`src/rtl/div_pkg.sv`:
```
// Shared types and helpers for the sequential restoring divider.
// Helpers work on a wide fixed width; callers size-cast the result back down.
package div_pkg;

    typedef enum logic [1:0] {
        IDLE = 2'd0,
        CALC = 2'd1,
        FIX  = 2'd2,
        DONE = 2'd3
    } state_t;

    localparam int MAX_W = 64;

    function automatic logic [MAX_W-1:0] neg(input logic [MAX_W-1:0] x);
        return ~x + MAX_W'(1);
    endfunction

    // Caller sign-extends x, so the MSB is the operand's sign bit.
    function automatic logic [MAX_W-1:0] abs_val(input logic [MAX_W-1:0] x);
        return x[MAX_W-1] ? neg(x) : x;
    endfunction

endpackage

```
`src/rtl/div_step.sv`:
```
// One restoring-division iteration: shift a quotient bit into the partial
// remainder, subtract the divisor when it fits, and record the quotient bit.
module div_step #(
    parameter int WIDTH = 8
) (
    input  logic [WIDTH:0]   rem_in,
    input  logic [WIDTH-1:0] q_in,
    input  logic [WIDTH-1:0] d,
    output logic [WIDTH:0]   rem_out,
    output logic [WIDTH-1:0] q_out
);

    logic [WIDTH+1:0] w_sh;
    logic             w_ge;

    assign w_sh    = {rem_in, q_in[WIDTH-1]};
    assign w_ge    = (w_sh >= {2'b00, d});
    assign rem_out = (WIDTH+1)'(w_ge ? (w_sh - {2'b00, d}) : w_sh);
    assign q_out   = {q_in[WIDTH-2:0], w_ge};

endmodule

```
`src/rtl/seq_divider_param.sv`:
```
// Multi-cycle restoring divider with start/done handshake, optional signed mode,
// divide-by-zero detection and the -2^(W-1)/-1 overflow case.
//
// Handshake: start is accepted on a rising edge only while busy=0; busy stays high
// from that edge until the edge that raises done, and done is a one-cycle pulse
// qualifying quo/rem/div_by_zero, which then hold until the next result.
module seq_divider_param
    import div_pkg::*;
#(
    parameter int WIDTH     = 8,
    parameter bit SIGNED_EN = 1'b1
) (
    input  logic             clk,
    input  logic             rst,
    input  logic             start,
    input  logic             signed_mode,
    input  logic [WIDTH-1:0] a,
    input  logic [WIDTH-1:0] b,
    output logic             busy,
    output logic             done,
    output logic [WIDTH-1:0] quo,
    output logic [WIDTH-1:0] rem,
    output logic             div_by_zero,
    output logic [1:0]       dbg_state
);

    localparam int               CNT_W    = $clog2(WIDTH);
    localparam logic [CNT_W-1:0] CNT_INIT = CNT_W'(WIDTH - 1);

    state_t             r_state, w_state_nx;
    logic [CNT_W-1:0]   r_cnt;
    logic [WIDTH:0]     r_rem;
    logic [WIDTH-1:0]   r_q, r_d;
    logic               r_neg_q, r_neg_r, r_dbz;
    logic               r_busy, r_done, r_dbz_out;
    logic [WIDTH-1:0]   r_quo, r_rem_out;

    logic               w_sgn;
    logic [MAX_W-1:0]   w_a_ext, w_b_ext;
    logic [WIDTH-1:0]   w_a_abs, w_b_abs, w_q_neg, w_r_neg, w_q_nx;
    logic [WIDTH:0]     w_rem_nx;

    assign w_sgn   = SIGNED_EN && signed_mode;
    assign w_a_ext = w_sgn ? MAX_W'($signed(a)) : MAX_W'(a);
    assign w_b_ext = w_sgn ? MAX_W'($signed(b)) : MAX_W'(b);
    // |-2^(W-1)| still fits because the magnitude is treated as unsigned.
    assign w_a_abs = WIDTH'(abs_val(w_a_ext));
    assign w_b_abs = WIDTH'(abs_val(w_b_ext));
    assign w_q_neg = WIDTH'(neg(MAX_W'(r_q)));
    assign w_r_neg = WIDTH'(neg(MAX_W'(r_rem)));

    div_step #(.WIDTH(WIDTH)) u_step (
        .rem_in  (r_rem),
        .q_in    (r_q),
        .d       (r_d),
        .rem_out (w_rem_nx),
        .q_out   (w_q_nx)
    );

    always_ff @(posedge clk) begin
        if (!rst) r_state <= IDLE;
        else      r_state <= w_state_nx;
    end

    always_comb begin
        w_state_nx = r_state;
        case (r_state)
            IDLE:    if (start) w_state_nx = (b == '0) ? DONE : CALC;
            CALC:    if (r_cnt == '0) w_state_nx = FIX;
            FIX:     w_state_nx = DONE;
            DONE:    w_state_nx = IDLE;
            default: w_state_nx = IDLE;
        endcase
    end

    always_ff @(posedge clk) begin
        if (!rst) begin
            r_cnt     <= '0;
            r_rem     <= '0;
            r_q       <= '0;
            r_d       <= '0;
            r_neg_q   <= 1'b0;
            r_neg_r   <= 1'b0;
            r_dbz     <= 1'b0;
            r_busy    <= 1'b0;
            r_done    <= 1'b0;
            r_dbz_out <= 1'b0;
            r_quo     <= '0;
            r_rem_out <= '0;
        end else begin
            r_done <= 1'b0;
            case (r_state)
                IDLE: begin
                    if (start) begin
                        r_busy  <= 1'b1;
                        r_neg_q <= w_sgn && (a[WIDTH-1] ^ b[WIDTH-1]);
                        r_neg_r <= w_sgn && a[WIDTH-1];
                        if (b == '0) begin
                            r_q   <= '1;
                            r_rem <= {1'b0, a};
                            r_dbz <= 1'b1;
                        end else begin
                            r_q   <= w_a_abs;
                            r_d   <= w_b_abs;
                            r_rem <= '0;
                            r_cnt <= CNT_INIT;
                            r_dbz <= 1'b0;
                        end
                    end
                end
                CALC: begin
                    r_q   <= w_q_nx;
                    r_rem <= w_rem_nx;
                    r_cnt <= r_cnt - CNT_W'(1);
                end
                FIX: begin
                    if (r_neg_q) r_q   <= w_q_neg;
                    if (r_neg_r) r_rem <= {1'b0, w_r_neg};
                end
                DONE: begin
                    r_busy    <= 1'b0;
                    r_done    <= 1'b1;
                    r_quo     <= r_q;
                    r_rem_out <= r_rem[WIDTH-1:0];
                    r_dbz_out <= r_dbz;
                end
                default: ;
            endcase
        end
    end

    assign busy        = r_busy;
    assign done        = r_done;
    assign quo         = r_quo;
    assign rem         = r_rem_out;
    assign div_by_zero = r_dbz_out;
    assign dbg_state   = r_state;

endmodule

```
`config.mk`:
```
export PLATFORM = ihp-sg13g2
export DESIGN_NAME = seq_divider_param
export DESIGN_NICKNAME = d
export VERILOG_FILES = /design/src/rtl/div_pkg.sv /design/src/rtl/div_step.sv /design/src/rtl/seq_divider_param.sv
export SDC_FILE = /design/constraint.sdc
export NUM_CORES = 1
export LEC_CHECK = 0
export CAP_MARGIN = 20
export CORE_UTILIZATION = 55
export CTS_CLUSTER_DIAMETER = 30
export DETAILED_ROUTE_END_ITERATION = 16
export DONT_BUFFER_PORTS = 1
export GPL_TIMING_DRIVEN = 0
export PLACE_DENSITY_LB_ADDON = 0.2
export REMOVE_ABC_BUFFERS = 1
export SYNTH_ARGS = -nofsm -noshare
export SYNTH_HDL_FRONTEND = slang
export SYNTH_SLANG_ARGS = --single-unit
export TNS_END_PERCENT = 5
```
`constraint.sdc`:
```
create_clock -name clk -period 1.6 [get_ports clk]
set_clock_uncertainty 0.2 [all_clocks]
set_input_delay 0.32 -clock clk [delete_from_list [all_inputs] [get_ports clk]]
set_output_delay 0.32 -clock clk [all_outputs]
set_load 0.005 [all_outputs]
```
## After elaboration in Yosys (flattened, before gate mapping)

Cells that the tools add are included.

| storage, ports and cells | value |
|---|---|
| memory bits (writable) | 0 |
| input bits | 20 |
| memories kept | 0 |
| word-level logic and storage cells | 73 |
| output and inout port bits | 21 |
| bits in latches | 0 |
| register bits after elaboration | 52 |
| bits in read-only memories | 0 |

| operators by class | value |
|---|---|
| $lt $le $gt $ge | 1 |
| shift operators | 0 |
| add/subtract/negate cells | 6 |
| reductions and logical operators | 15 |
| divide/modulo/power cells | 0 |
| $mul | 0 |
| mux-type cells | 24 |
| equality and inequality tests | 8 |
| bitwise operators | 6 |

Operators by type and width:

| operator | count |
|---|---|
| 64-bit 2-to-1 mux | 2 |
| 8-bit 2-to-1 mux | 6 |
| 8-bit by 1-bit adder with 8-bit output (second input constant) | 4 |
| 8-bit inverter | 4 |
| 9-bit 2-to-1 mux | 3 |
| 9-bit one-hot mux with 3 select lines | 1 |
| 8-bit one-hot mux with 3 select lines | 1 |
| 3-bit AND reduction | 4 |
| 10-bit by 8-bit greater-or-equal comparator with 1-bit output | 1 |
| 2-bit inequality test (second input constant) | 5 |
| 9-bit by 8-bit subtractor with 9-bit output | 1 |
| 8-bit logical NOT | 1 |
| 2-bit one-hot mux with 4 select lines | 1 |
| 2-bit 2-to-1 mux | 3 |
| 3-bit 2-to-1 mux | 2 |
| 3-bit one-hot mux with 2 select lines | 1 |
| 2-bit AND reduction | 3 |
| 2-bit == test (second input constant) | 2 |
| 2-bit nonzero test | 2 |
| 3-bit logical NOT | 1 |
| 1-bit 2-to-1 mux | 3 |
| 3-bit nonzero test | 1 |
| 3-bit by 1-bit subtractor with 3-bit output (second input constant) | 1 |
| 2-bit by 1-bit == test with 1-bit output (second input constant) | 1 |
| other kinds (5) | 6 |

## Logic depth before layout (Yosys ltp)

Gate-level depths: netlist of run 1.

| depth | value |
|---|---|
| word-level depth | 7 |
| depth in mapped cells | 9 |
| mapped depth without buffers | 7 |

## Hierarchy

From an unflattened synthesis of run 1, not the netlist that was laid out.

| second synthesis, totals | value |
|---|---|
| cells, all modules | 459 |
| area, all modules | 6,514.8 µm² |

By module, submodules not included:

| module | cells each | seq. area each (µm²) | area an instance (µm²) | instances |
|---|---|---|---|---|
| seq_divider_param | 359 | 2,547.4 | 5,533.4 | 1 |
| div_step | 100 | 0.0 | 981.4 | 1 |

## Worst setup path after synthesis of run 1

No wires, ideal clock.

| timing | value |
|---|---|
| kind | input -> register |
| start | input port b[0] |
| end | register r_rem[4] |
| buffers on the path | 1 |
| required time | 1,280 ps |
| path slack | -33 ps |
| cell stages on the path | 8 |
| setup time | 120 ps |
| arrival | 1,313 ps |
| cells stage by stage | or4_1 -> buf_1 -> nor4_2 -> a22oi_1 -> o21ai_1 -> nand2_1 -> o21ai_1 -> nand2b_1 |

| on the way | value |
|---|---|
| word-level cells in the longest chain between the ends | 4 |

Ends and longest elaborated chain:

| element | RTL line | RTL |
|---|---|---|
| start: declaration | seq_divider_param.sv:18 | `input logic [WIDTH-1:0] b,` |
| 8-bit logical NOT | seq_divider_param.sv:98 | `if (b == '0) begin` |
| 8-bit 2-to-1 mux | seq_divider_param.sv:98 |  |
| 9-bit 2-to-1 mux | seq_divider_param.sv:94 | `if (start) begin` |
| 9-bit one-hot mux with 3 select lines | seq_divider_param.sv:92 | `case (r_state)` |
| end signal: assignment | seq_divider_param.sv:100 | `r_rem <= {1'b0, a};` |
| end signal: assignment | seq_divider_param.sv:113 | `r_rem <= w_rem_nx;` |
| end signal: assignment | seq_divider_param.sv:118 | `if (r_neg_r) r_rem <= {1'b0, w_r_neg};` |
| end: declaration | seq_divider_param.sv:32 | `logic [WIDTH:0] r_rem;` |

No other way between the ends. The select of a mux whose other input is x is not followed.
A chain may end at the register's enable or synchronous reset.

## Worst setup path in the final report of run 1

| timing | value |
|---|---|
| start | register r_rem[1] |
| end | register r_rem[4] |

| on the way | value |
|---|---|
| word-level cells in the longest chain between the ends | 4 |
| elaborated cells between the ends (all ways) | 7 |
| classes of those cells | add/sub (2); order compare (1); mux (3); bitwise (1) |

Ends and longest elaborated chain:

| element | RTL line | RTL |
|---|---|---|
| 8-bit inverter | div_pkg.sv:15 | `return ~x + MAX_W'(1);` |
| 8-bit by 1-bit adder with 8-bit output | div_pkg.sv:15 |  |
| 9-bit 2-to-1 mux | seq_divider_param.sv:118 |  |
| 9-bit one-hot mux with 3 select lines * | seq_divider_param.sv:92 |  |

Mark *: on every way between the ends. The rest lies on a longest branch, timed or not. The select of a mux whose other input is x is not followed.

==> results of run 1 <==
==> final cells by class <==
type | instances | area, um2 | area share
Sequential cell | 52 | 2560 | 0.327
Clock buffer | 9 | 131 | 0.0167
Tie cell | 52 | 377 | 0.0483
Inverter | 17 | 98.0 | 0.0125
Clock inverter | 4 | 21.8 | 0.00278
Multi-Input combinational cell | 383 | 3700 | 0.473
Timing Repair Buffer | 88 | 934 | 0.120
==> cell usage after synthesis (all sizes together) <==
library cell / number / area share
a22oi: 17 / 0.027
nor3: 15 / 0.020
nand3: 28 / 0.038
o21ai: 57 / 0.077
buf: 48 / 0.061
a221oi: 14 / 0.030
mux2: 2 / 0.0054
and4: 1 / 0.0022
and2: 11 / 0.015
xor2: 7 / 0.015
inv: 17 / 0.014
nand2: 49 / 0.053
a21o: 8 / 0.015
a21oi: 52 / 0.071
and3: 2 / 0.0038
nand2b: 15 / 0.021
dfrbpq: 52 / 0.38
nand4: 7 / 0.011
or2: 6 / 0.0081
or4: 6 / 0.013
nor4: 9 / 0.016
nor2: 49 / 0.054
tiehi: 1 / 0.0011
xnor2: 12 / 0.026
nor2b: 15 / 0.020
or3: 1 / 0.0019
==> through the flow <==
stage               instances  utilization  hold slack [ns]  worst slack (ns)
floorplan                 504            -           0.0841            -0.299
global route              605        0.672          0.00351            -0.164
global placement          504        0.574           0.0942            -0.845
CTS                       592        0.654          0.00748           -0.0208
detailed placement        544        0.599            0.103            -0.552
finish                    605        0.672           0.0152           -0.0675
==> power by group through the flow <==
| stage | logic, mW | registers, mW | clock network (mW) |
|---|---|---|---|
| after global placement | 0.628 | 2.05 | 0 |
| after floorplan | 0.517 | 2.00 | 0 |
| after detailed placement | 0.745 | 2.00 | 0 |
| after global routing | 1.06 | 1.99 | 0.576 |
| final | 0.971 | 1.98 | 0.516 |
| after CTS | 0.867 | 1.98 | 0.529 |
==> cell families after synthesis <==
| group | after synthesis |
|---|---|
| buffers and inverters | 65 |
| XOR/XNOR | 19 |
| AND/OR/NAND/NOR | 214 |
| AO/OA/AOI/OAI | 148 |
| flip-flops | 52 |
| multiplexers | 2 |
| other | 1 |
==> registers in the layout (all words and copies together), names as in the netlist <==
name and flops:
r_neg_r 1, quo 8, r_q 8, r_d 8, div_by_zero 1, r_neg_q 1
rem 8, r_dbz 1, r_rem 9, busy 1, r_cnt 3, done 1
dbg_state 2
==> what timing repair did <==
action,4_1_cts,5_1_grt
hold endpoints to repair,14,1
setup endpoints to repair,21,21
gates resized for setup,42,18
pin swaps,12,12
gates cloned,0,0
setup buffers,33,12
hold buffers,5,1
==> how the worst min path moves through the flow <==
stage	to	depth (start not counted)	start
2_1_floorplan	r_dbz$_SDFFE_PN0P_	2	r_dbz$_SDFFE_PN0P_
3_3_place_gp	r_dbz$_SDFFE_PN0P_	2	r_dbz$_SDFFE_PN0P_
3_5_place_dp	div_by_zero$_SDFFE_PN0P_	2	r_dbz$_SDFFE_PN0P_
4_1_cts	r_rem[7]$_SDFFE_PN0P_	2	rst
5_1_grt	r_rem[4]$_SDFFE_PN0P_	2	rst
6_report	r_rem[6]$_SDFFE_PN0P_	2	rst
==> worst max-delay path, stage by stage (launching register included) <==
cell	delay [ns]
dfrbpq_2	0.20
buf_8	0.08
inv_4	0.03
a221oi_1	0.22
or3_1	0.17
o21ai_1	0.11
a221oi_1	0.27
nand4_1	0.18
nand2b_1	0.07
==> per-layer routing <==
layer | up-vias | global-route usage | wire length, um | share of wire
Metal5 | - | 0 | 81 | 0.0053
Metal4 | 10 | 0.00741 | 1200 | 0.079
Metal3 | 210 | 0.148 | 6360 | 0.42
Metal2 | 1756 | 0.247 | 7660 | 0.50
Metal1 | 1943 | - | - | -
==> run_results.csv, run 1 <==
group,metric,value,unit
synth,synth_xor_area_frac,0.0411,
worst_setup_path,crit_path_end,"r_rem[4]$_SDFFE_PN0P_",
synth,synth_comb_area_leader,"simple AND/OR/NAND/NOR gates",
timing,setup_viol,8,
outcome,run_status,"finished, violations left",
clocking,htree_levels,3,
worst_setup_path,crit_start,"r_rem[1]$_SDFFE_PN0P_",
floorplan,pin_count,41,
floorplan,num_tap_cells,0,
clocking,cts_tree,"built",
timing,clock.fmax,600,MHz
clocking,clockBufferDepth,2,
clocking,cts_root_buffer,"buf_4",
timing,rsz0062_at_grt,"yes",
finish,mostFrequentLayoutCells,"o21ai_1, buf_1, tiehi, a21oi_1, nand2_1",
route,vias_per_cell,6.48,
synth,netlist_instances,501,
place,dp_hpwl,10800,um
power,power_frac_comb,0.280,
place,io_buffers,0,
finish,layout.nets,623,
synth,synth_warnings,1,
worst_setup_path,r2r_slack,-0.07,ns
worst_setup_path,critical_path_class,"flop to flop",
clocking,clk_pin_slew,0.06,ns
synth,muxShareOfSynthArea,0.00541,
global_route,grt_max_degree,20,
worst_setup_path,reg2reg_from,"r_rem[1]$_SDFFE_PN0P_",
route,ant_nets,0,
floorplan,core,11600,um2
clocking,clk_latency,0.24,ns
floorplan,die_w,145,um
floorplan,start_util,0.577,
synth,avgSynthCellArea,13.4,um2
place,placed_area,6970,um2
power,intPower,2.53,mW
worst_setup_path,end_kind,"flop",
power,seqPwrFrac,0.572,
global_route,grt_pass1_vias,3738,
timing,fin_crit,1.67,ns
worst_setup_path,worstPathArrival,1.59,ns
worst_setup_path,critPathLaunchType,"flop",
synth,netlist_area,6710,um2
floorplan,dieArea,21200,um2
clocking,cts_buffers,9,
outcome,violations,"setup timing",
job,drv_cap,0,
hold_path,min_path_type,"primary input to flop",
timing,fin_ws,-0.0675,ns
finish,syn2layout_area_growth,16.5,%
timing,setup_tns,-0.128,ns
timing,drv_fanout,0,
route,vias,3919,
finish,antenna_cells,0,
finish,drive_gt1_frac,0.0909,
global_route,antenna_found_initial,0,
route,wl_per_cell,25.3,um
timing,hold_violations,0,
clocking,cts_sinks,52,
power,leakage,276,nW
synth,ys_ff_latch,52,
finish,nFillCells,599,
route,dr.pass1.iters,5,
power,switching_power,942,uW
floorplan,die_h,145,um
place,gp_congestion,0.517,
finish,fin_area,7820,um2
synth,synth_compound_area_frac,0.221,
global_route,grt_pass1_wl,24000,um
route,routed_wl,15300,um
synth,ys_seq_area_frac,0.379,
timing,slew_violations,0,
worst_setup_path,reg2regPathDepth,8,
power,finalPower,3.47,mW
route,drt_iter0_markers,328,
worst_setup_path,cp.required,1.52,ns
timing,period_share,1.04,
route,drc,0,
synth,synth-simple-area-share,0.278,
timing,relSlewSlack,0.902,
global_route,grt.total_usage,0.0974,
timing,worst_pin_slew,0.246,ns
synth,yosysUniqueCellTypes,34,
power,power.clock.fraction,0.149,
worst_setup_path,reg2reg_to,"r_rem[4]$_SDFFE_PN0P_",
power,vdd_drop_max,0.00653,V
worst_setup_path,crit_fanout,8,
power,p_sw_frac,0.271,
power,power_density,444,nW/um2
floorplan,rows,28,
global_route,overflow,0,
Note: power is estimated with default switching activity, not from simulation.
==> run 2, diff against run 1 <==
--- a/config.mk
+++ b/config.mk
@@ -6,7 +6,7 @@
 export NUM_CORES = 1
 export LEC_CHECK = 0
 export CAP_MARGIN = 20
-export CORE_UTILIZATION = 55
+export CORE_UTILIZATION = 38
 export CTS_CLUSTER_DIAMETER = 30
 export DETAILED_ROUTE_END_ITERATION = 16
 export DONT_BUFFER_PORTS = 1
==> run 2 against run 1 <==
Compared with the run above: power rose by 0.72%; the run still ends with setup timing unresolved; sequential share of layout area fell by 0.19 points; register-to-register slack improved by 0.04 ns; highest routed layer unchanged; combinational power rose by 2%.
==> run_results.csv, run 2 (synthesis gave the netlist of run 1 again) <==
group,metric,value,unit
global_route,grt_pass1_vias,3536,
finish,layout.nets,614,
clocking,clockBufferDepth,2,
worst_setup_path,r2r_slack,-0.03,ns
power,finalPower,3.50,mW
place,dp_hpwl,11500,um
clocking,htree_levels,3,
global_route,grt.total_usage,0.0760,
place,placed_area,6950,um2
floorplan,dieArea,28200,um2
worst_setup_path,cp.required,1.52,ns
timing,fin_ws,-0.0264,ns
finish,largest_reg_flops,9,
timing,period_share,1.02,
route,wl_per_cell,26.7,um
clocking,cts_sinks,52,
finish,regMostFlops,"r_rem",
clocking,cts_tree,"built",
timing,setup_viol,2,
worst_setup_path,crit_path_top_delay_cell,"dfrbpq_2",
clocking,clk_latency,0.24,ns
timing,rsz0062_at_grt,"yes",
place,placed_cells,542,
route,drc,0,
worst_setup_path,reg2regPathDepth,10,
route,drt_iter0_markers,254,
route,wirelength_metal2,7990,um
clocking,clk_pin_slew,0.06,ns
finish,fin_area,7860,um2
outcome,run_status,"finished, violations left",
worst_setup_path,crit_family,"compound AO/OA/AOI/OAI gates",
timing,slew_violations,0,
finish,drive_gt1_frac,0.111,
hold_path,worstHoldStart,"rst",
hold_path,hold_depth,2,
worst_setup_path,critical_path_class,"flop to flop",
timing,clock.fmax,615,MHz
finish,mostFrequentLayoutCells,"o21ai_1, tiehi, nand2_1, a21oi_1, dfrbpq_1",
floorplan,die_w,168,um
place,io_buffers,0,
route,route.top_layer_used,"Metal5",
timing,drv_fanout,0,
route,metal4WireLength,527,um
timing,fin_crit,1.63,ns
outcome,violations,"setup timing",
worst_setup_path,worst-path-stages,10,
finish,syn2layout_area_growth,17.1,%
floorplan,rows,34,
timing,worst_pin_slew,0.285,ns
floorplan,start_util,0.394,
finish,final_common_cell,"o21ai_1",
worst_setup_path,path_buf_inv,3,
global_route,grt_pass1_wl,24400,um
route,wl_metal3,7340,um
clocking,cts_root_buffer,"buf_4",
floorplan,num_tap_cells,0,
floorplan,core,17000,um2
hold_path,holdPathEnd,"r_rem[6]$_SDFFE_PN0P_",
timing,hold_violations,0,
route,dr.pass1.iters,4,
timing,hold_slack,0.0124,ns
global_route,grt_max_degree,22,
worst_setup_path,max_stage_delay,0.21,ns
power,leakage,603,nW
power,power_density,445,nW/um2
route,vias,3769,
worst_setup_path,end_kind,"flop",
power,vdd_drop_max,0.00983,V
floorplan,die_h,168,um
worst_setup_path,crit_fanout,8,
timing,relSlewSlack,0.886,
route,routed_wl,15900,um
global_route,antenna_found_initial,0,
worst_setup_path,reg2reg_from,"r_rem[0]$_SDFFE_PN0P_",
hold_path,min_path_type,"primary input to flop",
route,ant_nets,0,
worst_setup_path,crit_chain,"buf_8, nand2b_1, a221oi_1, buf_2, buf_1, o21ai_1, xnor2_1, a221oi_1, nand4_1, nand2b_1",
worst_setup_path,worstPathArrival,1.55,ns
route,vias_per_cell,6.32,
worst_setup_path,critPathLaunchType,"flop",
floorplan,pin_count,41,
global_route,overflow,0,
finish,fin_cells,596,
job,drv_cap,0,
place,gp_congestion,0.517,
worst_setup_path,reg2reg_to,"r_rem[4]$_SDFFE_PN0P_",
finish,antenna_cells,0,
clocking,cts_buffers,9,
run 2: per-stage QoR:
stage | worst slack, ns | setup TNS, ns | util
global placement | -0.972 | -22.50 | 0.392
detailed placement | -0.762 | -12.37 | 0.408
CTS | -0.00569 | -0.00817 | 0.447
floorplan | -0.299 | -2.83 | -
global route | -0.122 | -0.848 | 0.462
finish | -0.0264 | -0.0398 | 0.462
run 2: area by class of cell:
cell class | count | area, um2
clock buffer | 9 | 131
clock inverter | 4 | 21.8
fill | 1056 | 9160
inverter | 17 | 94.3
multi-input combinational | 383 | 3740
sequential | 52 | 2560
tie | 52 | 377
timing repair buffer | 79 | 938
run 2: what timing repair did:
item,CTS,global route
setup buffers,24,10
endpoints found under the hold margin,10,4
endpoints found under the setup margin,35,31
hold buffers,4,4
pin swaps,14,13
gates resized for setup,56,19
run 2: worst max-delay path by stage:
stage                               from                     to
2_1_floorplan  dbg_state[1]$_SDFFE_PN0P_  r_rem[3]$_SDFFE_PN0P_
3_3_place_gp   dbg_state[0]$_SDFFE_PN0P_    r_q[7]$_SDFFE_PN0P_
3_5_place_dp   dbg_state[1]$_SDFFE_PN0P_  r_rem[4]$_SDFFE_PN0P_
4_1_cts            r_rem[0]$_SDFFE_PN0P_  r_rem[4]$_SDFFE_PN0P_
5_1_grt            r_rem[0]$_SDFFE_PN0P_  r_rem[4]$_SDFFE_PN0P_
6_report           r_rem[0]$_SDFFE_PN0P_  r_rem[4]$_SDFFE_PN0P_
run 2: metal layers:
layer   vias to the layer above  track usage
Metal2                     1723        0.183
Metal1                     1921            -
Metal3                      123        0.126
Metal5                        -            0
Metal4                        2      0.00113
run 2: where the power goes:
| group | total [mW] | switching [mW] | internal [mW] |
|---|---|---|---|
| combinational | 0.987 | 0.555 | 0.432 |
| sequential | 1.98 | 0.0920 | 1.89 |
| clock | 0.526 | 0.310 | 0.216 |
run 2: worst reg2reg max path, delay by kind of cell, from the launching register on:
family	cells	stage delay [ns]
flip-flops	1	0.21
AO/OA/AOI/OAI	3	0.41
AND/OR/NAND/NOR	3	0.29
XOR/XNOR	1	0.12
buffers and inverters	3	0.28
==> run 3, diff against run 2 <==
--- a/config.mk
+++ b/config.mk
@@ -6,11 +6,12 @@
 export NUM_CORES = 1
 export LEC_CHECK = 0
 export CAP_MARGIN = 20
-export CORE_UTILIZATION = 38
+export CORE_UTILIZATION = 50
 export CTS_CLUSTER_DIAMETER = 30
 export DETAILED_ROUTE_END_ITERATION = 16
 export DONT_BUFFER_PORTS = 1
 export GPL_TIMING_DRIVEN = 0
+export MAX_ROUTING_LAYER = Metal4
 export PLACE_DENSITY_LB_ADDON = 0.2
 export REMOVE_ABC_BUFFERS = 1
 export SYNTH_ARGS = -nofsm -noshare
==> run 3 against run 2 <==
Compared with the run above: the run still ends with setup timing unresolved; flip-flop and latch count is the same; wire length shrank 4.9%; worst hold slack lost 0.0090 ns; register-to-register slack lost 0.05 ns; critical path type unchanged; largest cell class unchanged.
==> run_results.csv, run 3 (synthesis gave the netlist of run 1 again) <==
group,metric,value,unit
job,drv_cap,0,
timing,hold_violations,0,
route,ant_nets,0,
worst_setup_path,reg2reg_from,"r_rem[0]$_SDFFE_PN0P_",
timing,setup_tns,-0.259,ns
outcome,run_status,"finished, violations left",
route,routed_wl,15100,um
floorplan,pin_count,41,
global_route,grt_pass1_vias,3556,
global_route,antenna_found_initial,0,
timing,slew_violations,0,
floorplan,rows,30,
power,leakage,369,nW
worst_setup_path,crit_start,"r_rem[0]$_SDFFE_PN0P_",
place,placed_area,6950,um2
route,vias_per_cell,6.60,
timing,period_share,1.04,
floorplan,dieArea,22800,um2
finish,fin_cells,589,
worst_setup_path,crit_fanout,6,
route,drc,0,
route,wl_per_cell,25.6,um
timing,clock.fmax,598,MHz
floorplan,core,13100,um2
timing,hold_slack,0.00343,ns
worst_setup_path,crit_path_top_delay_cell,"a221oi_1",
clocking,clockBufferDepth,2,
worst_setup_path,max_stage_delay,0.25,ns
floorplan,die_w,151,um
finish,syn2layout_area_growth,14.9,%
timing,fin_crit,1.67,ns
timing,worst_pin_slew,0.259,ns
worst_setup_path,critPathLaunchType,"flop",
global_route,grt.total_usage,0.123,
power,vdd_drop_max,0.0107,V
place,io_buffers,0,
timing,drv_fanout,0,
worst_setup_path,reg2reg_to,"r_rem[4]$_SDFFE_PN0P_",
worst_setup_path,critical_path_class,"flop to flop",
finish,final_common_cell,"o21ai_1",
worst_setup_path,worstPathArrival,1.60,ns
timing,fin_ws,-0.0719,ns
worst_setup_path,r2r_slack,-0.07,ns
floorplan,start_util,0.514,
finish,largest_reg_flops,9,
floorplan,num_tap_cells,0,
clocking,cts_root_buffer,"buf_4",
worst_setup_path,cp.required,1.53,ns
place,dp_hpwl,11100,um
clocking,cts_tree,"built",
clocking,cts_sinks,52,
place,gp_congestion,0.630,
finish,layout.nets,607,
place,placed_cells,542,
global_route,grt_max_degree,21,
timing,setup_viol,6,
outcome,violations,"setup timing",
route,drt_iter0_markers,433,
worst_setup_path,reg2regPathDepth,9,
route,vias,3885,
clocking,clk_pin_slew,0.05,ns
clocking,clk_latency,0.24,ns
floorplan,die_h,151,um
worst_setup_path,crit_path_end,"r_rem[4]$_SDFFE_PN0P_",
finish,drive_gt1_frac,0.109,
finish,regMostFlops,"r_rem",
clocking,cts_buffers,9,
global_route,grt_pass1_wl,22700,um
timing,rsz0062_at_grt,"yes",
power,power_density,444,nW/um2
finish,fin_area,7710,um2
global_route,overflow,0,
worst_setup_path,crit_chain,"buf_8, nand2b_1, a221oi_1, or3_1, o21ai_1, buf_2, a221oi_1, nand4_1, nand2b_1",
route,dr.pass1.iters,5,
clocking,htree_levels,3,
worst_setup_path,end_kind,"flop",
finish,mostFrequentLayoutCells,"o21ai_1, tiehi, a21oi_1, nand2_1, nor2_1",
finish,antenna_cells,0,
timing,relSlewSlack,0.897,
hold_path,min_path_type,"primary input to flop",
run 3: cell count changes in the layout (fill, tap and decap cells not counted), moves of 2 or more:
cell,previous run,this run
buf_4,19,12
buf_2,7,13
a21oi_1,48,51
a21oi_2,4,1
buf_1,44,41
dlygate4sd3_1,8,5
dfrbpq_1,46,44
dfrbpq_2,6,8
nor2_1,44,46
nor2_2,5,3
run 3: how the worst min path moves through the flow:
stage	cells after the start	slack, ns	end	start
2_1_floorplan	2	0.08	r_dbz$_SDFFE_PN0P_	r_dbz$_SDFFE_PN0P_
5_1_grt	2	0.002	r_rem[4]$_SDFFE_PN0P_	rst
3_5_place_dp	2	0.1	r_dbz$_SDFFE_PN0P_	r_dbz$_SDFFE_PN0P_
4_1_cts	2	0.002	r_rem[7]$_SDFFE_PN0P_	rst
3_3_place_gp	2	0.09	r_dbz$_SDFFE_PN0P_	r_dbz$_SDFFE_PN0P_
6_report	2	0.003	r_rem[4]$_SDFFE_PN0P_	rst
run 3: final cells by class:
| class | count | area [um2] |
|---|---|---|
| Multi-Input combinational cell | 383 | 3720 |
| Timing Repair Buffer | 72 | 798 |
| Inverter | 17 | 99.8 |
| Clock buffer | 9 | 131 |
| Tie cell | 52 | 377 |
| Clock inverter | 4 | 21.8 |
| Sequential cell | 52 | 2560 |
| Fill cell | 726 | 5350 |
run 3: through the flow:
stage	total power [mW]	util	setup WS (ns)
3_5_place_dp	2.75	0.532	-0.652
5_1_grt	3.59	0.590	-0.137
3_3_place_gp	2.68	0.511	-0.853
2_1_floorplan	2.52	-	-0.299
4_1_cts	3.34	0.569	-0.0250
6_report	3.42	0.590	-0.0719
run 3: metal layers:
layer | vias to the layer above | wire length [um] | GRT usage | part of all wire
Metal1 | 1907 | - | - | -
Metal2 | 1784 | 7310 | 0.225 | 0.48
Metal3 | 194 | 6630 | 0.138 | 0.44
Metal4 | 0 | 1170 | 0 | 0.077
Metal5 | - | 0 | - | 0
run 3: repair_timing:
item	CTS	global route
pin swaps	9	17
setup buffers	14	17
endpoints found under the setup margin	31	22
resized for setup	47	21
hold buffers	4	1
endpoints found under the hold margin	13	3
run 3: where the power goes:
| group | switching (mW) | internal [mW] | total (mW) |
|---|---|---|---|
| Clock | 0.299 | 0.215 | 0.514 |
| Sequential | 0.0910 | 1.89 | 1.98 |
| Combinational | 0.529 | 0.396 | 0.925 |
| Total | 0.919 | 2.50 | 3.42 |
run 3: worst max-delay path: cells and delay by family (launching register included):
| kind | cells | cell delay, ns |
|---|---|---|
| flip-flops | 1 | 0.21 |
| buffers and inverters | 2 | 0.18 |
| AO/OA/AOI/OAI | 3 | 0.52 |
| AND/OR/NAND/NOR | 4 | 0.44 |
